--- config.mk ---
export PLATFORM = asap7
export DESIGN_NAME = scalar_write_back_unit
export DESIGN_NICKNAME = d
export VERILOG_FILES = /design/src/rtl/scalar_write_back_unit.sv
export SDC_FILE = /design/constraint.sdc
export NUM_CORES = 1
export LEC_CHECK = 0
export BUFFER_PORTS_ARGS = -buffer_cell BUFx4_ASAP7_75t_R
export CAP_MARGIN = 15
export CORE_UTILIZATION = 63
export CORNER = BC
export CTS_BUF_LIST = BUFx16f_ASAP7_75t_R
export DETAILED_ROUTE_END_ITERATION = 10
export GPL_ROUTABILITY_DRIVEN = 1
export GPL_TIMING_DRIVEN = 1
export PLACE_DENSITY = 0.92
export SLEW_MARGIN = 20
export SYNTH_ARGS = -nofsm -noshare
export SYNTH_HDL_FRONTEND = slang
export SYNTH_SLANG_ARGS = --single-unit
export TNS_END_PERCENT = 1
--- constraint.sdc ---
# times in ps, capacitances in fF
create_clock -name clk -period 570 [get_ports clk]
set_input_delay 114 -clock clk [delete_from_list [all_inputs] [get_ports clk]]
set_output_delay 114 -clock clk [all_outputs]
set_load 2 [all_outputs]
--- src/rtl/scalar_write_back_unit.sv ---
// Scalar write-back unit: queues ALU/load results and retires them one at a
// time into the register file through an IDLE/ISSUE/WAIT handshake.
module scalar_write_back_unit #(
  parameter int unsigned LEN   = 32,
  parameter int unsigned DEPTH = 4,
  parameter int unsigned PTR_W = 2
) (
  input  logic            clk,
  input  logic            rst,
  input  logic            rdy_in,
  input  logic            alu_valid,
  input  logic [4:0]      alu_rd,
  input  logic [LEN-1:0]  alu_data,
  input  logic            mem_valid,
  input  logic [4:0]      mem_rd,
  input  logic [LEN-1:0]  mem_data,
  output logic            in_ready,
  output logic [1:0]      rf_signal,
  output logic [4:0]      wb_rd,
  output logic [LEN-1:0]  wb_data,
  output logic            write_back_enabled,
  input  logic [1:0]      rf_status,
  input  logic [4:0]      rs1,
  input  logic [4:0]      rs2,
  output logic            rs1_busy,
  output logic            rs2_busy,
  output logic            wb_idle
);

  localparam int unsigned CNT_W = PTR_W + 1;
  localparam logic [1:0] RF_NOP          = 2'd0;
  localparam logic [1:0] SCALAR_RF_WRITE = 2'd1;
  localparam logic [1:0] RF_FINISHED     = 2'd2;

  typedef enum logic [1:0] {IDLE, ISSUE, WAIT} state_t;

  state_t            state;
  logic [4:0]        fifo_rd   [DEPTH];
  logic [LEN-1:0]    fifo_data [DEPTH];
  logic [DEPTH-1:0]  fifo_vld;
  logic [PTR_W-1:0]  head;
  logic [PTR_W-1:0]  tail;
  logic [CNT_W-1:0]  count;

  logic              accept;
  logic              alu_push;
  logic              mem_push;
  logic              pop;
  logic [PTR_W-1:0]  mem_ptr;
  logic [PTR_W-1:0]  tail_next;
  logic [CNT_W-1:0]  n_push;

  function automatic logic [PTR_W-1:0] ptr_inc(input logic [PTR_W-1:0] p);
    return (p == PTR_W'(DEPTH - 1)) ? '0 : p + PTR_W'(1);
  endfunction

  // Two free slots guarantee both producers can land in the same cycle.
  assign in_ready = (count <= CNT_W'(DEPTH - 2));
  assign wb_idle  = (count == '0) && (state == IDLE);

  assign accept   = rdy_in & in_ready;
  assign alu_push = accept & alu_valid & (alu_rd != 5'd0);
  assign mem_push = accept & mem_valid & (mem_rd != 5'd0);
  assign pop      = rdy_in & (state == WAIT) & (rf_status == RF_FINISHED);

  // ALU result takes the tail slot first; the load result follows it.
  assign mem_ptr   = alu_push ? ptr_inc(tail) : tail;
  assign tail_next = mem_push ? ptr_inc(mem_ptr) : mem_ptr;
  assign n_push    = CNT_W'(alu_push) + CNT_W'(mem_push);

  // Payload storage; validity is tracked separately so no reset is needed here.
  always_ff @(posedge clk) begin
    if (alu_push) begin
      fifo_rd[tail]   <= alu_rd;
      fifo_data[tail] <= alu_data;
    end
    if (mem_push) begin
      fifo_rd[mem_ptr]   <= mem_rd;
      fifo_data[mem_ptr] <= mem_data;
    end
  end

  // Queue bookkeeping, FSM and registered register-file request.
  always_ff @(posedge clk) begin
    if (!rst) begin
      state              <= IDLE;
      head               <= '0;
      tail               <= '0;
      count              <= '0;
      fifo_vld           <= '0;
      write_back_enabled <= 1'b0;
      rf_signal          <= RF_NOP;
      wb_rd              <= '0;
      wb_data            <= '0;
    end else if (rdy_in) begin
      if (pop) begin
        fifo_vld[head] <= 1'b0;
        head           <= ptr_inc(head);
      end
      if (alu_push) fifo_vld[tail]    <= 1'b1;
      if (mem_push) fifo_vld[mem_ptr] <= 1'b1;
      tail  <= tail_next;
      count <= count + n_push - CNT_W'(pop);

      case (state)
        IDLE: begin
          write_back_enabled <= 1'b0;
          rf_signal          <= RF_NOP;
          if (count != '0) begin
            state              <= ISSUE;
            wb_rd              <= fifo_rd[head];
            wb_data            <= fifo_data[head];
            write_back_enabled <= 1'b1;
            rf_signal          <= SCALAR_RF_WRITE;
          end
        end
        ISSUE: begin
          state              <= WAIT;
          write_back_enabled <= 1'b0;
          rf_signal          <= RF_NOP;
        end
        WAIT: begin
          write_back_enabled <= 1'b0;
          rf_signal          <= RF_NOP;
          if (rf_status == RF_FINISHED) state <= IDLE;
        end
        default: begin
          state              <= IDLE;
          write_back_enabled <= 1'b0;
          rf_signal          <= RF_NOP;
        end
      endcase
    end
  end

  // Decode hazard: the head stays valid until popped, covering in-flight writes.
  always_comb begin
    rs1_busy = 1'b0;
    rs2_busy = 1'b0;
    for (int unsigned i = 0; i < DEPTH; i++) begin
      if (fifo_vld[i] && (rs1 != 5'd0) && (fifo_rd[i] == rs1)) rs1_busy = 1'b1;
      if (fifo_vld[i] && (rs2 != 5'd0) && (fifo_rd[i] == rs2)) rs2_busy = 1'b1;
    end
  end

endmodule

# == Word-level counts from Yosys, hierarchy flattened ==
# Memory sizes are Yosys's and may differ from the RTL's. A register that Yosys moved wholly into a read port is not among the register bits.
# Index checks and enable logic that the tools add are counted.
# word_totals
regBits,16
romBits,0
output_inout_bits,44
latchBits,0
n_memories,2
ramBits,148
wordCells,118
# mem_list
memory,words,word_bits,rd,rd_clocked_by_memory_dff,wr,line,source
fifo_data,4,32,1,1,2,39,logic [LEN-1:0] fifo_data [DEPTH];
fifo_rd,4,5,5,1,2,38,logic [4:0] fifo_rd [DEPTH];
# classes
bitwise,11
magnitude_cmp,7
n_addsub,6
n_mul,0
reduce_logical,32
div,0
mux,37
n_eq_ne,16
n_shift,0
# op_table
cell,count
5-bit == test,8
4-bit 2-to-1 mux,7
1-bit logical AND,20
5-bit nonzero test,4
1-bit 2-to-1 mux,18
2-bit 2-to-1 mux,8
"2-bit == test, second input constant",5
"2-bit by 3-bit < comparator with 1-bit output, second input constant",3
4-bit bitwise OR,2
1-bit AND,7
"2-bit by 1-bit adder with 2-bit output, second input constant",3
1-bit demux with 2-bit select,3
"2-bit by 1-bit greater-or-equal comparator with 1-bit output, second input constant",3
2-bit case mux with 3 select lines,1
3-bit AND reduction,2
4-bit AND,1
"2-bit by 1-bit != test with 1-bit output, second input constant",2
4-bit NOT,1
3-bit by 2-bit adder with 3-bit output,1
"3-bit by 2-bit <= comparator with 1-bit output, second input constant",1
3-bit logical NOT,1
3-bit nonzero test,1
3-bit by 1-bit subtractor with 3-bit output,1
1-bit by 1-bit adder with 2-bit output,1
other kinds (4),5

# == Longest topological paths before layout ==
# Gate-level depths: netlist of the first run.
# depth
ltp_word,15
depth_mapped,10
ltp_nobuf,9

# == Worst setup path before layout of the first run ==
# OpenSTA, ideal clock, no wires.
# synth_path
kind,input to output
from,input port rs1[1]
to,output port rs1_busy
n_path_buf,1
arrival_time_ps,228.9
t_required_ps,456.0
path_slack_ps,227.1
path_stages,6
path_cell_list,BUFx2 -> XNOR2x2 -> OR4x1 -> OR3x1 -> OAI21x1 -> OA21x2
# synth_between
elab_chain_cells,7
elab_cells_between_ends,17
classes_between,eq/ne: 4; mux: 4; reduce/logical: 9
# synth_rtl
item,line,source
from (decl),23,"input logic [4:0] rs1,"
5-bit nonzero test,141,if (fifo_vld[i] && (rs1 != 5'd0) && (fifo_rd[i] == rs1)) rs1_busy = 1'b1;
1-bit logical AND (2 in a row),141,
1-bit 2-to-1 mux (3 in a row),141,
1-bit 2-to-1 mux (*),141,
to (decl),25,"output logic rs1_busy,"
# Every way passes the cells marked *; elsewhere a longest branch is shown, timed or not.

# == Worst setup path after layout of the first run ==
# layout_path
from,input port alu_rd[3]
to,register tail[1]
# layout_between
elab_chain_cells,6
elab_cells_between_ends,7
classes_between,add/sub: 1; eq/ne: 1; mux: 3; bitwise: 1; reduce/logical: 1
# layout_rtl
item,line,source
from (decl),12,"input logic [4:0] alu_rd,"
5-bit nonzero test (*),62,assign alu_push = accept & alu_valid & (alu_rd != 5'd0);
1-bit AND (*),62,
2-bit 2-to-1 mux (*),67,assign mem_ptr = alu_push ? ptr_inc(tail) : tail;
2-bit by 1-bit adder with 2-bit output or 2-bit == test (tied branches),54,return (p == PTR_W'(DEPTH - 1)) ? '0 : p + PTR_W'(1);
2-bit 2-to-1 mux,54,
2-bit 2-to-1 mux (*),68,assign tail_next = mem_push ? ptr_inc(mem_ptr) : mem_ptr;
to (signal assigned),102,tail <= tail_next;
to (decl),42,logic [PTR_W-1:0] tail;
# Marks and branches as above.
# A chain may end at the register's enable or synchronous reset.

==> results of run 1 <==
==> power groups by stage <==
stage | logic [uW] | clock network (uW) | registers [uW]
2_1_floorplan | 669 | 0 | 1030
3_3_place_gp | 754 | 0 | 1040
3_5_place_dp | 774 | 0 | 1050
4_1_cts | 779 | 550 | 1030
5_1_grt | 813 | 565 | 1040
6_report | 784 | 551 | 1030
==> tightest hold or removal path, cell delays in order, from the launching register on <==
cell	delay [ps]
DFFHQNx1	35
INVx1	7
AO221x1	17
==> how the worst min path moves through the flow <==
stage	slack (ps)	from	endpoint
floorplan	45	fifo_data[3][0]	fifo_data[3][0]
global placement	46	fifo_data[3][1]	fifo_data[3][1]
detailed placement	46	fifo_data[3][21]	fifo_data[3][21]
CTS	47	fifo_data[3][21]	fifo_data[3][21]
global route	47	fifo_data[3][18]	fifo_data[3][18]
finish	47	fifo_data[3][19]	fifo_data[3][19]
==> cell families after synthesis <==
group	Yosys count	synth area share (%)
compound gates	444	33.25
other cells	1	0.02677
fa+ha+maj	3	0.3302
buf+inv	347	11.68
flops	199	35.51
xor+xnor	41	4.024
simple gates	273	15.18
==> per-layer routing <==
metal	part of all wire, %	up-vias	global-route usage [%]
M7	0	-	0
M2	33	6618	30.25
M6	0	0	0
M3	50	1125	29.10
M4	14	134	3.011
M1	-	4542	-
M5	2.7	0	2.690
==> through the flow <==
step	util (%)	std cells	area, um2
finish	70.90	1494	181.1
global route	70.90	1494	181.1
CTS	70.90	1494	181.1
detailed placement	68.00	1464	173.7
global placement	67.61	1460	172.7
floorplan	-	1308	163.4
==> final cells by class <==
cell class | count | area (um2) | area share (%)
clock inverter | 10 | 0.9914 | 0.5474
tap | 118 | 3.441 | 1.900
clock buffer | 20 | 6.415 | 3.542
inverter | 241 | 10.59 | 5.844
multi-input combinational | 761 | 86.30 | 47.65
timing repair buffer | 144 | 15.29 | 8.444
sequential | 199 | 58.06 | 32.05
tie | 1 | 0.04374 | 0.02415
==> flip-flops by register name (all words and copies together), names as in the netlist <==
register,flops
head,2
rf_signal,1
wb_rd,5
fifo_data,128
fifo_rd,20
wb_data,32
tail,2
fifo_vld,4
count,3
state,2
==> layout by cell type (no fill, tap or decap), types with 8 or more instances in the layout <==
master    instances
XOR2x2           28
DFFHQNx1        198
BUFx16f          22
AO221x1         111
XNOR2x2          13
NAND2x1          81
INVx1           242
AND3x1            8
AO21x1          155
OA21x2           47
OA211x2          79
NOR2x1           43
BUFx4           133
AND2x2          113
AO31x2           38
==> results.sh, run 1 <==
export IMPL_power_switching_uw=687.1
export IMPL_reg2reg_slack_ps=206
export IMPL_routedWlPerCell_um=2.470
export IMPL_drc_errors=0
export IMPL_m2_length_um=1200
export IMPL_async_reset_ff_share_pct=0
export IMPL_wl_m3_um=1863
export IMPL_finalPower_uw=2368
export IMPL_routed_wl_um=3690
export IMPL_crit_start="alu_rd[3]"
export IMPL_routed_via_count=12420
export IMPL_ctsHoldBuffers=0
export IMPL_relSlewSlack_pct=30.42
export IMPL_core_area_um2=255.5
export IMPL_crit_family="simple AND/OR/NAND/NOR gates"
export IMPL_pwr_density_cell_nw_per_um2=13070
export IMPL_fmax_ghz=2.533
export IMPL_hold_class="register to register"
export IMPL_holdWs_ps=46.81
export IMPL_fp_dieH_um=18.10
export IMPL_place_congestion=0.5853
export IMPL_fillers=1136
export IMPL_area_growth_pct=10.85
export IMPL_synth_top_area_share_pct=35.51
export IMPL_num_io_pins=135
export IMPL_pre_cts_ws_ps=132.1
export IMPL_postSynthCellCount=1308
export IMPL_wl_m4_um=527
export IMPL_syn_cell_area_um2=163.4
export IMPL_cts_sinks=199
export IMPL_synth_top_area_cell="DFFHQNx1"
export IMPL_worstMarginPinSlew_ps=222.6
export IMPL_ys_ff_latch=199
export IMPL_ys_top_cells_by_count="240 x INVx1, 199 x DFFHQNx1, 155 x AO21x1"
export IMPL_fp_dieArea_um2=327.8
export IMPL_initial_core_util_pct=63.96
export IMPL_synthTopCellsByArea="DFFHQNx1 36%, AO221x1 9.9%, AO21x1 8.3%"
export IMPL_synth_main_ff_cell="DFFHQNx1"
export IMPL_r2r_start="count[2]"
export IMPL_grt_pass1_vias=11170
export IMPL_drtIter0Drc=440
export IMPL_synth_area_per_cell_um2=0.1249
export IMPL_setup_ws_ps=175.1
export IMPL_grt_max_degree=65
export IMPL_grt_pass1_wl_um=5644
export IMPL_cts_path_max_buffers=2
export IMPL_drive_gt1_share_pct=36.41
export IMPL_p_seq_share_pct=43.6
export IMPL_clkPwrFrac_pct=23.3
export IMPL_final_nets=1458
export IMPL_ys_warnings_count=1
export IMPL_p_int_uw=1680
export IMPL_whs_path_depth=2
export IMPL_port_buffers=133
export IMPL_worstSkewPairLatency_ps=49
export IMPL_arrival_ps=437
export IMPL_postCtsSetupBuffers=0
export IMPL_ant_nets=0
export IMPL_ir_drop_uv=5921
export IMPL_critPathBufInv=1
export IMPL_viasPerCell=8.313
export IMPL_die_w_um=18.10
export IMPL_path_cells="BUFx4 > OR5x2 > NAND3x2 > MAJx2 > NOR2x2 > OA21x2"
export IMPL_globalRoute_totalOverflow=0
export IMPL_r2r_cells=5
export IMPL_share_comb_of_total_power_pct=33.1
export IMPL_numCtsBuffers=17
export IMPL_cp_start_kind="input pin"
export IMPL_rsz0062_at_grt="no"
export IMPL_htree_levels=4
export IMPL_outcome="finished, final reports clean"
export IMPL_max_cap_violations=0
export IMPL_fin_crit_ps=394.9
export IMPL_swShare_pct=29.02
export IMPL_cts_resized=0
export IMPL_period_share_pct=69.27
export IMPL_power_leakage_uw=0.1119
export IMPL_synth_cell_types=36
export IMPL_clkSlewWorstSetupHoldPaths_ps=12
export IMPL_crit_path_end_kind="register"
export IMPL_worst_path_max_delay_cell="NOR2x2"
export IMPL_r2r_end="tail[1]"
export IMPL_worstSetupPathType="input pin to register"
export IMPL_clock_skew_ps=5.613
export IMPL_synth_most_common_cell="INVx1"
export IMPL_max_stage_delay_ps=100
export IMPL_cts_tree="done"
export IMPL_grt_usage_pct=13.44
export IMPL_num_rows=59
export IMPL_setup_viol=0
export IMPL_cts_root_buf="BUFx16f"
export IMPL_final_max_slew_viol_count=0
export IMPL_synth_yosys_seq_area_share_pct=35.51
export IMPL_required_ps=612
export IMPL_dpl_hpwl_um=2345
export IMPL_cp_num_cells=6
export IMPL_critPathCapture="tail[1]"
export IMPL_syn_nets=1401
export IMPL_tns_ps=0
export IMPL_path_max_fanout=40
export IMPL_dr_pass1_iters=5
export IMPL_hold_violations=0
export IMPL_diodes=0
Note: power is estimated with default switching activity, not from simulation.
==> run 2: changes to the inputs <==
Settings changed: CORE_UTILIZATION 63 to 60, PLACE_DENSITY 0.92 to 0.89.
Clock period 570 ps to 370 ps, I/O delays scaled along.
==> results.sh, run 2 (same netlist as run 1, synthesis figures left out) <==
export IMPL_crit_family="compound AO/OA/AOI/OAI gates"
export IMPL_layout_cells_most_common_list="240 x INVx1, 198 x DFFHQNx1, 155 x AO21x1"
export IMPL_ir_drop_uv=8920
export IMPL_dr_pass1_iters=5
export IMPL_initial_core_util_pct=61.24
export IMPL_final_util_pct=68.54
export IMPL_fp_dieArea_um2=342.3
export IMPL_ctsHoldBuffers=0
export IMPL_hold_violations=0
export IMPL_final_common_cell="INVx1"
export IMPL_min_delay_start="fifo_data[3][7]"
export IMPL_hold_class="register to register"
export IMPL_relSlewSlack_pct=39.99
export IMPL_outcome="finished, final reports clean"
export IMPL_cp_start_kind="register"
export IMPL_grt_max_degree=51
export IMPL_max_stage_delay_ps=54
export IMPL_fmax_ghz=3.302
export IMPL_numCtsBuffers=17
export IMPL_cts_path_max_buffers=2
export IMPL_pwr_density_cell_nw_per_um2=20170
export IMPL_worstSkewPairLatency_ps=49
export IMPL_holdWs_ps=46.84
export IMPL_cts_sinks=199
export IMPL_period_share_pct=81.84
export IMPL_clkSlewWorstSetupHoldPaths_ps=12
export IMPL_path_max_fanout=34
export IMPL_worstSetupPathType="register to register"
export IMPL_required_ps=412
export IMPL_dpl_hpwl_um=2413
export IMPL_r2r_end="fifo_data[1][12]"
export IMPL_setup_viol=0
export IMPL_clock_skew_ps=6.152
export IMPL_grt_usage_pct=13.15
export IMPL_tns_ps=0
export IMPL_min_to="fifo_data[3][7]"
export IMPL_routed_wl_um=3766
export IMPL_worstMarginPinSlew_ps=192.0
export IMPL_path_cells="OA211x2 > NAND3x2 > INVx4 > OA211x2 > BUFx6f > AO21x1 > AO31x2"
export IMPL_diodes=0
export IMPL_ant_nets=0
export IMPL_num_io_pins=135
export IMPL_largest_register_ffs=128
export IMPL_die_w_um=18.50
export IMPL_htree_levels=4
export IMPL_pre_cts_ws_ps=41.06
export IMPL_postCtsSetupBuffers=0
export IMPL_reg2reg_slack_ps=67
export IMPL_routed_via_count=12350
export IMPL_globalRoute_totalOverflow=0
export IMPL_cpMostUsedCell="OA211x2"
export IMPL_place_congestion=0.5660
export IMPL_final_nets=1469
export IMPL_grt_pass1_wl_um=5828
export IMPL_drc_errors=0
export IMPL_r2r_start="count[2]"
export IMPL_top_regs="fifo_data x128, wb_data x32, fifo_rd x20"
export IMPL_core_area_um2=266.8
export IMPL_final_max_slew_viol_count=0
export IMPL_cts_root_buf="BUFx16f"
export IMPL_cts_tree="done"
export IMPL_whs_path_depth=2
export IMPL_setup_ws_ps=67.19
export IMPL_port_buffers=133
export IMPL_num_rows=60
export IMPL_rsz0062_at_grt="no"
export IMPL_fin_crit_ps=302.8
export IMPL_max_cap_violations=0
export IMPL_critPathBufInv=2
export IMPL_area_growth_pct=11.91
export IMPL_drtIter0Drc=496
export IMPL_power_leakage_uw=0.1123
export IMPL_cts_resized=0
export IMPL_crit_path_end_kind="register"
export IMPL_viasPerCell=8.184
export IMPL_routedWlPerCell_um=2.496
export IMPL_r2r_cells=7
export IMPL_worst_path_max_delay_cell="OA211x2"
export IMPL_drive_gt1_share_pct=37.15
export IMPL_grt_pass1_vias=11230
export IMPL_fp_dieH_um=18.50
export IMPL_largest_register="fifo_data"
export IMPL_arrival_ps=345
==> run 2: changes by cell type in the layout (fill, tap and decap cells not counted), sizes merged <==
| cell | delta |
|---|---|
| BUF | +11 |
| INV | -1 |
| CKINVDC | +3 |
==> run 2: layout make-up <==
| cell class | instances | area [um2] |
|---|---|---|
| Timing Repair Buffer | 155 | 15.91 |
| Clock inverter | 12 | 2.056 |
| Tap cell | 120 | 3.499 |
| Fill cell | 1217 | 83.95 |
| Multi-Input combinational cell | 761 | 86.30 |
| Tie cell | 1 | 0.04374 |
| Clock buffer | 20 | 6.415 |
| Sequential cell | 199 | 58.06 |
| Inverter | 241 | 10.59 |
==> run 2: how the worst max path moves through the flow <==
| stage | slack [ps] | end | cells past startpoint | startpoint |
|---|---|---|---|---|
| 2_1_floorplan | 73 | count[2] | 9 | alu_rd[2] |
| 3_3_place_gp | 45 | count[2] | 10 | alu_rd[2] |
| 3_5_place_dp | 41 | count[2] | 10 | alu_rd[2] |
| 4_1_cts | 82 | rs1_busy | 6 | fifo_rd[0][1] |
| 5_1_grt | 66 | fifo_data[1][12] | 7 | count[2] |
| 6_report | 67 | fifo_data[1][12] | 7 | count[2] |
==> run 2: worst register-to-register path: stages (launching register included) <==
cell	delay (ps)
DFFHQNx1	50
OA211x2	51
NAND3x2	31
INVx4	12
OA211x2	54
BUFx6f	42
AO21x1	42
AO31x2	16
==> run 2: metal layers <==
| metal | track usage (%) | wire length (um) | up-vias | part of all wire (%) |
|---|---|---|---|---|
| M6 | 0 | 0 | 0 | 0 |
| M4 | 3.468 | 591 | 132 | 16 |
| M2 | 30.11 | 1206 | 6471 | 32 |
| M7 | 0 | 0 | - | 0 |
| M5 | 3.228 | 122 | 0 | 3.2 |
| M1 | - | - | 4565 | - |
| M3 | 27.14 | 1846 | 1182 | 49 |
==> run 2: metrics by stage <==
step / power [uW] / cells / cell area (um2)
after floorplan: 2616 / 1308 / 163.4
after global placement: 2781 / 1477 / 174.4
after detailed placement: 2804 / 1477 / 174.4
after CTS: 3680 / 1509 / 182.9
after global routing: 3771 / 1509 / 182.9
final: 3688 / 1509 / 182.9
==> run 2: power by group <==
part	total, uW	internal (uW)	switching, uW
sequential	1590	1380	206
combinational	1210	700	510
clock	889	517	372
==> run 3: changes to the inputs <==
Settings changed: ABC_AREA from default to 1, CORE_UTILIZATION 60 to 61.
Clock period 370 ps to 320 ps, I/O delays scaled along.
==> results.sh, run 3 <==
export IMPL_outcome="finished, final reports clean"
export IMPL_ys_top_cells_by_count="308 x INVx1, 238 x AOI21x1, 219 x NAND2x1"
export IMPL_synth_main_ff_cell="DFFHQNx1"
export IMPL_final_nets=1730
export IMPL_synth_top_area_cell="DFFHQNx1"
export IMPL_worstSkewPairLatency_ps=50
export IMPL_cts_resized=0
export IMPL_path_max_fanout=5
export IMPL_numCtsBuffers=17
export IMPL_path_cells="OAI21x1 > NOR3x2 > NAND2x2 > XOR2x2 > FAx1 > INVx1 > FAx1 > OAI21x1 > AO21x1 > NAND2x1 > AND2x2 > OA21x2"
export IMPL_initial_core_util_pct=61.69
export IMPL_arrival_ps=322
export IMPL_min_to="fifo_data[1][23]"
export IMPL_r2r_start="count[1]"
export IMPL_postCtsSetupBuffers=0
export IMPL_gr_usage_m4_pct=3.043
export IMPL_htree_levels=4
export IMPL_ys_ff_latch=199
export IMPL_required_ps=363
export IMPL_port_buffers=133
export IMPL_place_inst=1746
export IMPL_worstSetupPathType="register to register"
export IMPL_cts_sinks=199
export IMPL_crit_path_end_kind="register"
export IMPL_routed_via_count=13060
export IMPL_hold_class="input pin to register"
export IMPL_setup_viol=0
export IMPL_drive_gt1_share_pct=27.03
export IMPL_drc_errors=0
export IMPL_use_m2_pct=29.49
export IMPL_p_seq_share_pct=40.5
export IMPL_synth_yosys_seq_area_share_pct=31.40
export IMPL_synth_most_common_cell="INVx1"
export IMPL_routed_wl_um=3995
export IMPL_top_regs="fifo_data x128, wb_data x32, fifo_rd x20"
export IMPL_power_switching_uw=1446
export IMPL_holdWs_ps=31.82
export IMPL_area_growth_pct=11.28
export IMPL_worstMarginPinSlew_ps=169.3
export IMPL_max_cap_violations=0
export IMPL_clkSlewWorstSetupHoldPaths_ps=18
export IMPL_syn_cell_area_um2=184.8
export IMPL_postSynthCellCount=1546
export IMPL_cts_root_buf="BUFx16f"
export IMPL_grt_max_degree=46
export IMPL_async_reset_ff_share_pct=0
export IMPL_cp_start_kind="register"
export IMPL_dpl_hpwl_um=2750
export IMPL_fin_crit_ps=279.6
export IMPL_globalRoute_totalOverflow=0
export IMPL_rsz0062_at_grt="no"
export IMPL_routedWlPerCell_um=2.247
export IMPL_die_w_um=19.40
export IMPL_busiest_layer="M2"
export IMPL_r2r_cells=12
export IMPL_whs_path_depth=3
export IMPL_ant_nets=0
export IMPL_viasPerCell=7.348
export IMPL_fp_dieH_um=19.40
export IMPL_cts_path_max_buffers=2
export IMPL_core_area_um2=299.5
export IMPL_grt_usage_pct=12.92
export IMPL_fin_cells=1778
export IMPL_grtUsagem3_pct=26.76
export IMPL_layout_cells_most_common_list="307 x INVx1, 238 x AOI21x1, 219 x NAND2x1"
export IMPL_relSlewSlack_pct=47.09
export IMPL_synth_area_per_cell_um2=0.1195
export IMPL_swShare_pct=33.83
export IMPL_ir_drop_uv=8854
export IMPL_pwr_density_cell_nw_per_um2=20790
export IMPL_crit_start="count[1]"
export IMPL_num_rows=64
export IMPL_power_leakage_uw=0.1346
export IMPL_max_stage_delay_ps=54
export IMPL_r2r_end="count[2]"
export IMPL_final_max_slew_viol_count=0
export IMPL_grt_pass1_wl_um=6273
export IMPL_place_congestion=0.5621
export IMPL_largest_register_ffs=128
export IMPL_ys_warnings_count=1
export IMPL_cts_tree="done"
export IMPL_synthTopCellsByArea="DFFHQNx1 31%, AOI21x1 15%, NAND2x1 10%"
export IMPL_num_io_pins=135
export IMPL_grt_pass1_vias=12370
export IMPL_reg2reg_slack_ps=40
export IMPL_fp_dieArea_um2=376.5
export IMPL_largest_register="fifo_data"
export IMPL_hold_violations=0
export IMPL_period_share_pct=87.38
export IMPL_tns_ps=0
export IMPL_dr_pass1_iters=4
export IMPL_synth_top_area_share_pct=31.40
export IMPL_drtIter0Drc=257
export IMPL_final_common_cell="INVx1"
export IMPL_clkPwrFrac_pct=25.2
export IMPL_share_comb_of_total_power_pct=34.3
export IMPL_ctsHoldBuffers=0
export IMPL_fmax_ghz=3.576
export IMPL_min_delay_start="alu_data[23]"
export IMPL_clock_skew_ps=5.791
export IMPL_synth_cell_types=37
export IMPL_worst_path_max_delay_cell="DFFHQNx1"
export IMPL_diodes=0
export IMPL_p_int_uw=2828
export IMPL_syn_nets=1639
==> run 3: layer usage <==
| metal | wire length [um] | vias up |
|---|---|---|
| M7 | 1 | - |
| M6 | 2 | 2 |
| M5 | 115 | 3 |
| M4 | 516 | 125 |
| M3 | 1987 | 895 |
| M2 | 1371 | 7004 |
| M1 | - | 5035 |
==> run 3: final cells by class <==
cell class	count	area (um2)
Multi-Input combinational cell	923	102.2
Fill cell	1396	93.91
Sequential cell	199	58.06
Timing Repair Buffer	173	18.01
Inverter	322	14.32
Clock buffer	20	6.415
Tap cell	128	3.732
Clock inverter	12	2.814
Tie cell	1	0.04374
==> run 3: power by group through the flow <==
stage	Combinational [uW]	Sequential [uW]	Clock (uW)
global placement	1430	1760	0
CTS	1460	1730	1080
finish	1460	1730	1080
global route	1530	1750	1100
detailed placement	1450	1760	0
floorplan	1260	1740	0
==> run 3: critical path, delay by kind of cell (launching register included) <==
kind | cells | cell delay, ps
buf+inv | 1 | 12
xor+xnor | 1 | 24
simple gates | 4 | 68
compound gates | 4 | 74
flops | 1 | 54
fa+ha+maj | 2 | 39
==> run 3: logic make-up (layout without fill, tap and decap cells) <==
kind of cell | count (synthesis) | after routing | share of synthesized area [%]
buf+inv | 423 | 527 | 13.26
xor+xnor | 41 | 41 | 3.558
compound gates | 408 | 408 | 26.20
simple gates | 472 | 472 | 25.34
other cells | 1 | 1 | 0.02367
fa+ha+maj | 2 | 2 | 0.2209
flops | 199 | 199 | 31.40
==> run 3: how the worst max path moves through the flow <==
stage	end	cells past startpoint
floorplan	count[2]	14
global placement	count[2]	13
detailed placement	count[2]	13
CTS	count[2]	12
global route	count[2]	12
finish	count[2]	12
==> run 3: metrics by stage <==
step                instance area, um2  worst slack (ps)  power (uW)  util [%]
floorplan                        184.8             16.50        2993         -
global placement                 196.4             25.89        3183     65.57
detailed placement               196.4             22.67        3209     65.57
CTS                              205.6             41.91        4273     68.65
global route                     205.6             30.69        4383     68.65
finish                           205.6             40.39        4274     68.65
